<file path="src/rtl/count_pkg.sv">
// Constants and BCD helper shared by the mod-100 up and down counters.
package count_pkg;

    localparam int DEFAULT_WIDTH     = 7;
    localparam int DEFAULT_MAX_COUNT = 99;
    localparam int BCD_W             = 4;

    // Split a 0..99 binary value into {tens, units} BCD digits.
    function automatic logic [2*BCD_W-1:0] to_bcd2(input logic [7:0] value);
        logic [BCD_W-1:0] tens;
        logic [BCD_W-1:0] units;
        tens  = BCD_W'(value / 8'd10);
        units = BCD_W'(value % 8'd10);
        return {tens, units};
    endfunction

endpackage

</file>
<file path="src/rtl/bcd_digit_down.sv">
// One BCD digit that counts down 9..0 with borrow out; load overrides decrement.
// Latency: 1 clock; no backpressure, borrow_out is combinational from dec.
module bcd_digit_down
    import count_pkg::*;
(
    input  logic             clk,
    input  logic             async_reset_n,
    input  logic             dec,
    input  logic             load,
    input  logic [BCD_W-1:0] load_digit,
    input  logic [BCD_W-1:0] reset_digit,
    output logic [BCD_W-1:0] digit,
    output logic             borrow_out
);

    logic [BCD_W-1:0] digit_d;
    logic [BCD_W-1:0] digit_q;

    always_comb begin
        digit_d = digit_q;
        if (load) begin
            digit_d = load_digit;
        end else if (dec) begin
            digit_d = (digit_q == '0) ? BCD_W'(9) : digit_q - BCD_W'(1);
        end
    end

    always_ff @(posedge clk or negedge async_reset_n) begin
        if (!async_reset_n) begin
            digit_q <= reset_digit;
        end else begin
            digit_q <= digit_d;
        end
    end

    assign digit      = digit_q;
    assign borrow_out = dec && (digit_q == '0);

endmodule

</file>
<file path="src/rtl/count_descendente_100.sv">
// Modulo-(MAX_COUNT+1) down counter with enable, saturating load, BCD view and wrap pulse.
// Latency: 1 clock from enable/load to count_out; no backpressure, enable simply gates counting.
module count_descendente_100
    import count_pkg::*;
#(
    parameter int WIDTH     = DEFAULT_WIDTH,
    parameter int MAX_COUNT = DEFAULT_MAX_COUNT
) (
    input  logic             clk,
    input  logic             async_reset_n,
    input  logic             enable,
    input  logic             load,
    input  logic [WIDTH-1:0] load_value,
    output logic [WIDTH-1:0] count_out,
    output logic [BCD_W-1:0] tens_bcd,
    output logic [BCD_W-1:0] units_bcd,
    output logic             zero_flag,
    output logic             borrow_pulse
);

    localparam logic [WIDTH-1:0]     MAX_VAL = WIDTH'(MAX_COUNT);
    localparam logic [2*BCD_W-1:0]   MAX_BCD = to_bcd2(8'(MAX_COUNT));

    logic [WIDTH-1:0]   count_d, count_q;
    logic               borrow_d, borrow_q;
    logic [WIDTH-1:0]   load_sat;
    logic               do_dec, do_wrap, digit_load;
    logic [2*BCD_W-1:0] digit_load_val;
    logic               units_borrow;
    logic               tens_borrow_unused;

    always_comb begin
        load_sat       = (load_value > MAX_VAL) ? MAX_VAL : load_value;
        do_dec         = !load && enable && (count_q != '0);
        do_wrap        = !load && enable && (count_q == '0);
        digit_load     = load || do_wrap;
        digit_load_val = load ? to_bcd2(8'(load_sat)) : MAX_BCD;

        count_d  = count_q;
        borrow_d = 1'b0;
        if (load) begin
            count_d = load_sat;
        end else if (do_dec) begin
            count_d = count_q - WIDTH'(1);
        end else if (do_wrap) begin
            count_d  = MAX_VAL;
            borrow_d = 1'b1;
        end
    end

    always_ff @(posedge clk or negedge async_reset_n) begin
        if (!async_reset_n) begin
            count_q  <= MAX_VAL;
            borrow_q <= 1'b0;
        end else begin
            count_q  <= count_d;
            borrow_q <= borrow_d;
        end
    end

    // Units borrows into tens; the wrap and load cases override both digits.
    bcd_digit_down u_units (
        .clk          (clk),
        .async_reset_n(async_reset_n),
        .dec          (do_dec),
        .load         (digit_load),
        .load_digit   (digit_load_val[BCD_W-1:0]),
        .reset_digit  (MAX_BCD[BCD_W-1:0]),
        .digit        (units_bcd),
        .borrow_out   (units_borrow)
    );

    bcd_digit_down u_tens (
        .clk          (clk),
        .async_reset_n(async_reset_n),
        .dec          (units_borrow),
        .load         (digit_load),
        .load_digit   (digit_load_val[2*BCD_W-1:BCD_W]),
        .reset_digit  (MAX_BCD[2*BCD_W-1:BCD_W]),
        .digit        (tens_bcd),
        .borrow_out   (tens_borrow_unused)
    );

    assign count_out    = count_q;
    assign zero_flag    = (count_q == '0);
    assign borrow_pulse = borrow_q;

endmodule

</file>
<file path="config.mk">
export PLATFORM = asap7
export DESIGN_NAME = count_descendente_100
export DESIGN_NICKNAME = d
export VERILOG_FILES = /design/src/rtl/count_pkg.sv /design/src/rtl/bcd_digit_down.sv /design/src/rtl/count_descendente_100.sv
export SDC_FILE = /design/constraint.sdc
export NUM_CORES = 1
export LEC_CHECK = 0
export BUFFER_PORTS_ARGS = -buffer_cell BUFx2_ASAP7_75t_R
export CAP_MARGIN = 20
export CORE_MARGIN = 2.5
export CORE_UTILIZATION = 50
export CORNER = BC
export DETAILED_ROUTE_END_ITERATION = 16
export GPL_TIMING_DRIVEN = 0
export PLACE_DENSITY = 0.74
export SLEW_MARGIN = 5
export SYNTH_ARGS = -nofsm -noshare
export SYNTH_HDL_FRONTEND = slang
export SYNTH_SLANG_ARGS = --single-unit
</file>
<file path="constraint.sdc">
# times in ps, capacitances in fF
create_clock -name clk -period 250 [get_ports clk]
set_input_delay 0 -clock clk [delete_from_list [all_inputs] [get_ports clk]]
set_output_delay 0 -clock clk [all_outputs]
set_load 2 [all_outputs]
</file>
After elaboration in Yosys (flattened, before gate mapping)
Index checks and enable logic that the tools add are counted.
Widths: inputs -> output; s select.
- flip-flop bits (word level): 16
- input bits: 11
- output and inout port bits: 17
- word-level logic and storage cells: 37
- $add $sub $neg: 3
- divide/modulo/power cells: 2
- magnitude comparators: 1
- mux-type cells: 14
- reduce and logical (&&, ||, !) cells: 13
- operator list (operator ; number):
    $mux 7 ; 4
    $mux 4 ; 6
    $div 7x4->8 const B ; 1
    $logic_not 4->1 ; 2
    $mod 7x4->8 const B ; 1
    $mux 8 ; 1
    $sub 4x1->4 const B ; 2
    $gt 7x7->1 const B ; 1
    $logic_not 7->1 ; 1
    $reduce_bool 7->1 ; 1
    $sub 7x1->7 const B ; 1
    $logic_and 1x1->1 ; 4
    $reduce_bool 2->1 ; 2
    $mux 1 ; 3
    $reduce_bool 3->1 ; 1
    $logic_not 1->1 ; 1
    $logic_or 1x1->1 ; 1

Depth between registers and ports, before layout
Gate-level depths: netlist of the first run.
- word-level depth: 6
- gate-level depth with buffers: 8
- depth with buffers taken out: 6

Worst setup path before layout of the first run
Ideal clock, no wire load.
- path kind: reg2reg
- start: register count_q[0], in the netlist count_out[0]
- end: register u_units.digit_q[3], in the netlist u_units.digit[3]
- setup time: 14.6 ps
- arrival time: 186.7 ps
- slack: 48.6 ps
- stages on the path, launching flop included: 7
- buffers on the path: 0
- clock period less this slack: 201.4 ps
- cell sequence: DFFASRHQNx1 -> AND4x2 -> AND4x1 -> AO21x1 -> OR4x1 -> OA21x2 -> OA21x2
- cells in the longest elaborated chain, start to end: 4
- elaborated cells between the ends (all ways): 7
- RTL lines (what ; line ; text):
    start: declaration ; count_descendente_100.sv:24 ; logic [WIDTH-1:0] count_d, count_q;
    start signal: assignment ; count_descendente_100.sv:56 ; count_q <= count_d;
    $logic_not 7->1 ; count_descendente_100.sv:35 ; do_wrap = !load && enable && (count_q == '0);
    $logic_and 1x1->1 ; count_descendente_100.sv:35 ;
    $logic_or 1x1->1 ; count_descendente_100.sv:36 ; digit_load = load || do_wrap;
    $mux 4 / $reduce_bool 2->1 (equally long branches) ; -- ;
    end signal: assignment ; bcd_digit_down.sv:30 ; digit_q <= reset_digit;
    end signal: assignment ; bcd_digit_down.sv:32 ; digit_q <= digit_d;
    end: declaration ; bcd_digit_down.sv:17 ; logic [BCD_W-1:0] digit_q;
Parallel ways exist; a longest one is shown, timed or not.
A chain may end at the register's enable or synchronous reset.

Worst setup path in the final report of the first run
Ends and elaborated chain as after synthesis.

==> results of run 1 <==
sequential cells by signal (all words and copies together) (netlist names):
register	cells
u_tens.digit	4
u_units.digit	4
borrow_pulse	1
count_out	7
worst max-delay path, stage by stage, from the launching register on:
cell and delay [ps]:
DFFASRHQNx1 55, AND4x2 38, AND4x1 32, AO21x1 28, OR4x1 20, OA21x2 16
OA21x2 15
power by group:
part | internal [mW] | switching, mW | total (mW)
combinational | 0.0823 | 0.0809 | 0.163
sequential | 0.0994 | 0.0196 | 0.119
clock | 0.0164 | 0.0291 | 0.0455
synth_stat cells, types with 4 or more instances:
cell and number:
AND3x1 12, OA21x2 8, DFFASRHQNx1 16, AO21x1 23, OR3x1 5, BUFx2 14
NOR2x1 6, AOI21x1 6, AO221x1 4, NAND2x1 9, XNOR2x2 6, AO32x1 4
INVx1 25, AND4x1 13, OAI21x1 7, OA211x2 7, AND2x2 7
how the worst max path moves through the flow:
| stage | from | to | cells past startpoint |
|---|---|---|---|
| final | count_out[0] | u_units.digit[3] | 6 |
| after floorplan | count_out[0] | u_units.digit[3] | 6 |
| after global routing | count_out[0] | u_units.digit[3] | 6 |
| after CTS | count_out[0] | u_units.digit[3] | 6 |
| after global placement | count_out[0] | u_units.digit[3] | 6 |
| after detailed placement | count_out[0] | u_units.digit[3] | 6 |
area by class of cell:
cell class	count	area, um^2	share of cell area
clock buffer	3	0.2187	0.008183
tie	16	0.6998	0.02619
sequential	16	6.065	0.2270
tap	48	1.400	0.05237
buffer	16	1.312	0.04910
inverter	26	1.152	0.04310
timing repair buffer	28	2.041	0.07638
multi-input combinational	132	13.84	0.5177
repair_timing:
item / in CTS / in global routing
gates resized for setup: 0 / 0
hold endpoints to repair: 18 / 0
endpoints found under the setup margin: 0 / 0
hold buffers: 5 / 0
cells by family after synthesis:
logic type | count (synthesis)
compound gates | 66
xor+xnor | 7
fa+ha+maj | 2
buf+inv | 42
flops | 16
other cells | 1
simple gates | 57
per-layer routing:
metal	global-route usage	wire (um)	vias to the layer above
M1	-	-	757
M2	0.1131	210	1045
M3	0.08189	235	121
M4	0.008482	49	12
M5	0.01165	12	0
M6	0	0	0
M7	0	0	-
==> qor.yml, run 1 <==
outcome: "completed"
die_w_um: 11.69
slew_violations: 0
port_buffers: 23
max_slew.worst_pin.slew_ps: 63.96
viasPerCell: 6.789
finalNonFillerCells: 285
start_kind: "register"
r2r_end: "u_units.digit[3]"
synthTopCellsByArea: "DFFASRHQNx1 27%, AO21x1 9.0%, AND4x1 5.9%, INVx1 4.9%, AND3x1 4.7%"
fin_util: 0.6209
die_h_um: 11.69
path_class: "register to register"
htree_levels: 1
cts_tree: "built"
drive_gt1_frac: 0.3544
reg2reg_slack_ps: 31
mostFrequentLayoutCell: "BUFx2"
powerDensity_nw_per_um2: 12260
mostFrequentLayoutCells: "45 x BUFx2, 25 x INVx1, 23 x AO21x1"
grt_usage: 0.04451
syn_area_per_cell_um2: 0.1173
synth_ff_type: "DFFASRHQNx1"
min_to: "u_tens.digit[0]"
die-area_um2: 136.8
gr-total-overflow: 0
hold_ws_ps: 2.705
stdcell_area_um2: 26.73
max_freq_mhz: 4559
pre_cts_ws_ps: 37.92
hold_path.class: "input port to register"
end_kind: "register"
synthAdderAreaFrac: 0.01171
coreArea_um2: 43.04
crit_required_ps: 269
grt_start_max_net_pins: 17
vias: 1935
grt_pass1_wl_um: 810
syn_inst: 191
dpl_cell_area_um2: 26.14
total_power_mw: 0.3277
firstDrtPassIters: 3
drcViolationCount: 0
nets: 250
cts_made_buffers: 3
critPathArrivalTime_ps: 238
drt-total-wl_um: 507
yosys.area_share.simple: 0.2349
cap_violations: 0
clk_pin_slew_ps: 20
pin_count: 28
num_rows: 24
insertion_delay_ps: 32
whs_path_depth: 3
fin_ws_ps: 30.66
period_needed_ps: 219.3
hold_viol: 0
synth_xor_xnor_area_share: 0.05010
min_from: "load"
dp.cells: 277
p_leak_nw: 13.98
rsz0062_at_grt: "false"
setup_violations: 0
ys_ff_latch: 16
cts.sink_count: 16
start_util: 0.5207
finalCritPeriodShare: 0.8774
synth_cell_types: 32
async_flop_share: 1.000
clk_path_buf_depth: 2
gp_congestion: 0.5318
max-slew-margin-rel: 0.8001
synth_compound_area_frac: 0.3208
wl_per_cell_um: 1.779
synth_largest_area_cell: "DFFASRHQNx1"
finalSetupTns_ps: 0
yosysSeqAreaShare: 0.2707
worst-path-max-fanout: 5
worstRegToRegCells: 6
synth_top_cell_area_share: 0.2707
dr.first_iter.drc_count: 113
synth_comb_area_leader: "compound AO/OA/AOI/OAI gates"
cts-root-buf: "BUFx2"
fillers: 269
ant_nets: 0
syn_area_um2: 22.41
yosys_warnings: 1
synthToLayoutAreaGrowth_pct: 19.26
ir_drop_mv: 3.031
fin_skew_ps: 2.490
dpl.hpwl_um: 398.4
regToRegStartpoint: "count_out[0]"
cts_setup_buffers: 0
antenna_cells: 0
grt_pass1_vias: 1660
Power figures use the tool's default switching activity.
==> run 2: changes to the inputs <==
--- a/config.mk
+++ b/config.mk
@@ -10,8 +10,10 @@
 export CORE_MARGIN = 2.5
 export CORE_UTILIZATION = 50
 export CORNER = BC
+export CTS_BUF_LIST = BUFx16f_ASAP7_75t_R
 export DETAILED_ROUTE_END_ITERATION = 16
 export GPL_TIMING_DRIVEN = 0
+export MAX_ROUTING_LAYER = M5
 export PLACE_DENSITY = 0.74
 export SLEW_MARGIN = 5
 export SYNTH_ARGS = -nofsm -noshare
==> qor.yml, run 2 (same netlist as run 1, synthesis figures left out) <==
port_buffers: 23  # unchanged
slew_violations: 0  # unchanged
period_needed_ps: 217.1  # -2.208 ps
fin_util: 0.6382  # +0.01728
top_usage_layer: "M2"
nets: 250  # unchanged
path_class: "register to register"
viasPerCell: 6.747  # -0.62%
fillers: 262  # -2.6%
p_leak_nw: 14.83  # +6.1%
hold_viol: 0  # unchanged
grt_use_m2: 0.1118  # -0.001279
mostFrequentLayoutCell: "BUFx2"
cts.sink_count: 16  # unchanged
cap_violations: 0  # unchanged
cts_setup_buffers: 0  # unchanged
num_rows: 24  # unchanged
dpl.hpwl_um: 398.4  # unchanged
p_int_mw: 0.2924  # +48%
mostFrequentLayoutCells: "42 x BUFx2, 25 x INVx1, 23 x AO21x1"
dr.first_iter.drc_count: 141  # +25%
cts_made_buffers: 3  # unchanged
grt_pass1_vias: 1681  # +1.3%
gp_congestion: 0.5837  # +9.8%
clkPwrFrac: 0.343  # +0.204
hold_path.class: "input port to register"
max_freq_mhz: 4606  # +1.0%
cts-root-buf: "BUFx16f"
drive_gt1_frac: 0.3544  # unchanged
htree_levels: 1  # unchanged
powerDensity_nw_per_um2: 15730  # +28%
cts_resized: 0  # unchanged
power.share.sequential: 0.278  # -0.085
start_kind: "register"
swShare: 0.3234  # -0.07200
p_sw_mw: 0.1397  # +7.8%
clk_pin_slew_ps: 7  # -13 ps
firstDrtPassIters: 2  # -1
max-slew-margin-rel: 0.8424  # +0.04227
grt_usage: 0.05948  # +0.01497
ant_nets: 0  # unchanged
fin_skew_ps: 1.105  # -1.385 ps
outcome: "completed"
pin_count: 28  # unchanged
rsz0062_at_grt: "false"
antenna_cells: 0  # unchanged
worst-path-max-fanout: 5  # unchanged
finalSetupTns_ps: 0  # unchanged
insertion_delay_ps: 28  # -4 ps
share_comb_of_total_power: 0.378  # -0.120
grt_start_max_net_pins: 14  # -3
die_h_um: 11.69  # unchanged
critPathArrivalTime_ps: 231  # -7 ps
vias: 1923  # -0.62%
grt.m3_usage: 0.08344  # +0.001553
die_w_um: 11.69  # unchanged
start_util: 0.5207  # unchanged
drcViolationCount: 0  # unchanged
die-area_um2: 136.8  # unchanged
drt-total-wl_um: 513  # +1.2%
cts_tree: "built"
wl_per_cell_um: 1.800  # +1.2%
grt_pass1_wl_um: 824  # +1.7%
coreArea_um2: 43.04  # unchanged
ctsHoldBuffers: 5  # unchanged
ir_drop_mv: 4.225  # +39%
gr-usage-m4: 0.01258  # +0.004095
gr-total-overflow: 0  # unchanged
max_slew.worst_pin.slew_ps: 50.44  # -13.52 ps
clk_path_buf_depth: 2  # unchanged
synthToLayoutAreaGrowth_pct: 22.58
setup_violations: 0  # unchanged
finalCritPeriodShare: 0.8685  # -0.008833
end_kind: "register"
largest_reg_flops: 7  # unchanged
crit_required_ps: 264  # -5 ps
-- run 2: cell count changes in the layout (fill, tap and decap cells not counted) --
cell	before	now
BUFx16f	0	3
BUFx2	45	42
-- run 2: power groups by stage --
stage	combinational [mW]	clock (mW)	sequential, mW
floorplan	0.128	0	0.119
global route	0.171	0.153	0.122
detailed placement	0.162	0	0.121
CTS	0.164	0.149	0.120
finish	0.163	0.148	0.120
global placement	0.162	0	0.121
-- run 2: final timing paths --
check | start | end | slack, ps | depth (start not counted)
min reg2reg | u_tens.digit[3] | u_tens.digit[3] | 40 | 1
min | load_value[0] | count_out[0] | 1 | 4
max reg2reg | count_out[0] | u_units.digit[3] | 33 | 6
max in group asynchronous | async_reset_n | count_out[6] | 186 | 5
max | count_out[0] | u_units.digit[3] | 33 | 6
min in group asynchronous | async_reset_n | u_units.digit[3] | 6 | 4
-- run 2: layout make-up --
| type | count | area (um^2) | area share |
|---|---|---|---|
| buffer | 16 | 1.312 | 0.04777 |
| clock buffer | 3 | 0.9623 | 0.03503 |
| multi-input combinational | 132 | 13.84 | 0.5037 |
| sequential | 16 | 6.065 | 0.2208 |
| tap | 48 | 1.400 | 0.05096 |
| timing repair buffer | 28 | 2.041 | 0.07431 |
| tie | 16 | 0.6998 | 0.02548 |
| inverter | 26 | 1.152 | 0.04193 |
-- run 2: per-layer routing --
metal | up-vias | wire length (um)
M7 | - | 0
M6 | 0 | 0
M5 | 0 | 15
M4 | 12 | 55
M3 | 118 | 232
M2 | 1036 | 209
M1 | 757 | -
-- run 2: worst max-delay path: stages, from the launching register on --
cell,delay (ps)
DFFASRHQNx1,51
AND4x2,38
AND4x1,32
AO21x1,28
OR4x1,20
OA21x2,16
OA21x2,15
-- run 2: through the flow --
step / cells / hold WS, ps / instance area (um^2) / setup WS (ps) / total power [mW]
finish: 285 / 1.208 / 27.47 / 32.87 / 0.4321
global route: 285 / 2.336 / 27.47 / 27.85 / 0.4462
global placement: 277 / 8.302 / 26.14 / 37.50 / 0.2827
detailed placement: 277 / 8.504 / 26.14 / 37.89 / 0.2834
CTS: 285 / 0.6769 / 27.47 / 35.59 / 0.4337
floorplan: 206 / -25.79 / 23.07 / 48.64 / 0.2464
==> run 3: changes to the inputs <==
--- a/config.mk
+++ b/config.mk
@@ -8,13 +8,14 @@
 export BUFFER_PORTS_ARGS = -buffer_cell BUFx2_ASAP7_75t_R
 export CAP_MARGIN = 20
 export CORE_MARGIN = 2.5
-export CORE_UTILIZATION = 50
+export CORE_UTILIZATION = 34
 export CORNER = BC
 export CTS_BUF_LIST = BUFx16f_ASAP7_75t_R
 export DETAILED_ROUTE_END_ITERATION = 16
 export GPL_TIMING_DRIVEN = 0
 export MAX_ROUTING_LAYER = M5
-export PLACE_DENSITY = 0.74
+export PLACE_DENSITY = 0.55
+export RECOVER_POWER = 25
 export SLEW_MARGIN = 5
 export SYNTH_ARGS = -nofsm -noshare
 export SYNTH_HDL_FRONTEND = slang
==> qor.yml, run 3 (same netlist as run 1, synthesis figures left out) <==
outcome: "completed"
crit_path_frequent_cell: "OA21x2"
num_rows: 29  # +21%
grt_start_max_net_pins: 12  # -2
max-slew-margin-rel: 0.8579  # +0.01550
coreArea_um2: 63.00  # +46%
gp_congestion: 0.5736  # -1.7%
worst-path-max-fanout: 5  # unchanged
die-area_um2: 172.1  # +26%
die_h_um: 13.12  # +12%
grt_usage: 0.04885  # -0.01063
drcViolationCount: 0  # unchanged
cts.sink_count: 16  # unchanged
cts_made_buffers: 3  # unchanged
clk_pin_slew_ps: 8  # about the same
total_power_mw: 0.4372  # +1.2%
antenna_cells: 0  # unchanged
hold_path.class: "input port to register"
grt_pass1_wl_um: 872  # +5.8%
ant_nets: 0  # unchanged
port_buffers: 23  # unchanged
cpMaxStageDelayCell: "DFFASRHQNx1"
critPathBufInv: 0  # unchanged
cts_tree: "built"
ir_drop_mv: 6.123  # +45%
nets: 250  # unchanged
end_kind: "register"
fillers: 363  # +39%
fin_ws_ps: 35.24  # +2.368 ps
clk_path_buf_depth: 2  # unchanged
reg2reg_slack_ps: 35  # +2 ps
grt_pass1_vias: 1720  # +2.3%
viasPerCell: 6.490  # -3.8%
drive_gt1_frac: 0.3571  # +0.002712
path_class: "register to register"
vias: 1921  # -0.10%
mostFrequentLayoutCell: "BUFx2"
synthToLayoutAreaGrowth_pct: 24.14
cp_top_family: "simple AND/OR/NAND/NOR gates"
setup_violations: 0  # unchanged
mostFrequentLayoutCells: "42 x BUFx2, 25 x INVx1, 23 x AO21x1"
dp.cells: 287  # +3.6%
max_slew.worst_pin.slew_ps: 45.48  # -4.960 ps
powerDensity_nw_per_um2: 15720  # about the same
critPathArrivalTime_ps: 228  # -3 ps
start_util: 0.3557  # -0.1650
dr.first_iter.drc_count: 67  # -52%
regToRegStartpoint: "count_out[0]"
pre_cts_ws_ps: 38.07  # +0.1807 ps
cts_resized: 0  # unchanged
p_leak_nw: 14.86  # +0.22%
wl_per_cell_um: 1.909  # +6.0%
cp-startpoint: "count_out[0]"
critPathMaxStageDelay_ps: 50  # about the same
gr-total-overflow: 0  # unchanged
start_kind: "register"
slew_violations: 0  # unchanged
insertion_delay_ps: 28  # about the same
stdcell_area_um2: 27.82  # +1.3%
rsz0062_at_grt: "false"
worstRegToRegCells: 6  # unchanged
crit_chain: "AND4x2 > AND4x1 > AO21x1 > OR4x1 > OA21x2 > OA21x2"
hold_viol: 0  # unchanged
die_w_um: 13.12  # +12%
max_freq_mhz: 4656  # +1.1%
fin_skew_ps: 1.423  # +0.3182 ps
pin_count: 28  # unchanged
cap_violations: 0  # unchanged
finalNonFillerCells: 296  # +3.9%
htree_levels: 1  # unchanged
period_needed_ps: 214.8  # -2.367 ps
finalSetupTns_ps: 0  # unchanged
hold_ws_ps: 1.246  # +0.03862 ps
finalCritPeriodShare: 0.8591  # -0.009470
firstDrtPassIters: 3  # +1
dpl_cell_area_um2: 26.43  # +1.1%
path_depth: 6  # unchanged
fin_util: 0.4416  # -0.1966
r2r_end: "u_units.digit[3]"
largest_reg_flops: 7  # unchanged
drt-total-wl_um: 565  # +10%
dpl.hpwl_um: 436.3  # +9.5%
cts-root-buf: "BUFx16f"
cp-endpoint: "u_units.digit[3]"
crit_required_ps: 264  # about the same
==> run 3: changes by cell type in the layout (fill, tap and decap cells not counted), sizes merged <==
cell	previous run	this run
INV	26	27
==> run 3: final cells by class <==
type | instances | area, um^2 | area share
plain buffers | 16 | 1.312 | 0.04717
clock buffers | 3 | 0.9623 | 0.03459
clock inverters | 1 | 0.05832 | 0.002096
inverters | 26 | 1.152 | 0.04140
multi-input cells | 132 | 13.84 | 0.4974
flip-flops and latches | 16 | 6.065 | 0.2180
well taps | 58 | 1.691 | 0.06080
tie cells | 16 | 0.6998 | 0.02516
repair buffers | 28 | 2.041 | 0.07338
==> run 3: how the worst min path moves through the flow <==
| stage | startpoint | to | depth (start not counted) |
|---|---|---|---|
| 5_1_grt | load_value[0] | count_out[0] | 4 |
| 3_3_place_gp | async_reset_n | count_out[2] | 1 |
| 2_1_floorplan | async_reset_n | count_out[0] | 0 |
| 6_report | load_value[0] | count_out[0] | 4 |
| 3_5_place_dp | async_reset_n | count_out[2] | 1 |
| 4_1_cts | load_value[0] | count_out[0] | 4 |
==> run 3: what timing repair did <==
item                      in CTS  in global routing
hold buffers                   5                  0
hold endpoints to repair      18                  0
setup buffers                  0                  0
==> run 3: metal layers <==
| metal | share of wire | GRT usage | wire length [um] | vias up |
|---|---|---|---|---|
| M7 | 0 | - | 0 | - |
| M6 | 0 | - | 0 | 0 |
| M5 | 0.023 | 0.01124 | 13 | 0 |
| M4 | 0.10 | 0.01081 | 57 | 9 |
| M3 | 0.44 | 0.06746 | 247 | 101 |
| M2 | 0.44 | 0.09280 | 247 | 1053 |
| M1 | - | - | - | 758 |
==> run 3: report_power, final <==
part	internal, mW	total [mW]	switching (mW)
Clock	0.111	0.153	0.0426
Sequential	0.101	0.120	0.0194
Combinational	0.0823	0.164	0.0815
Total	0.294	0.437	0.144
==> run 3: tightest hold or removal path, stage by stage <==
cell and delay (ps):
BUFx2 11, BUFx2 13, OAI21x1 11, OAI21x1 6
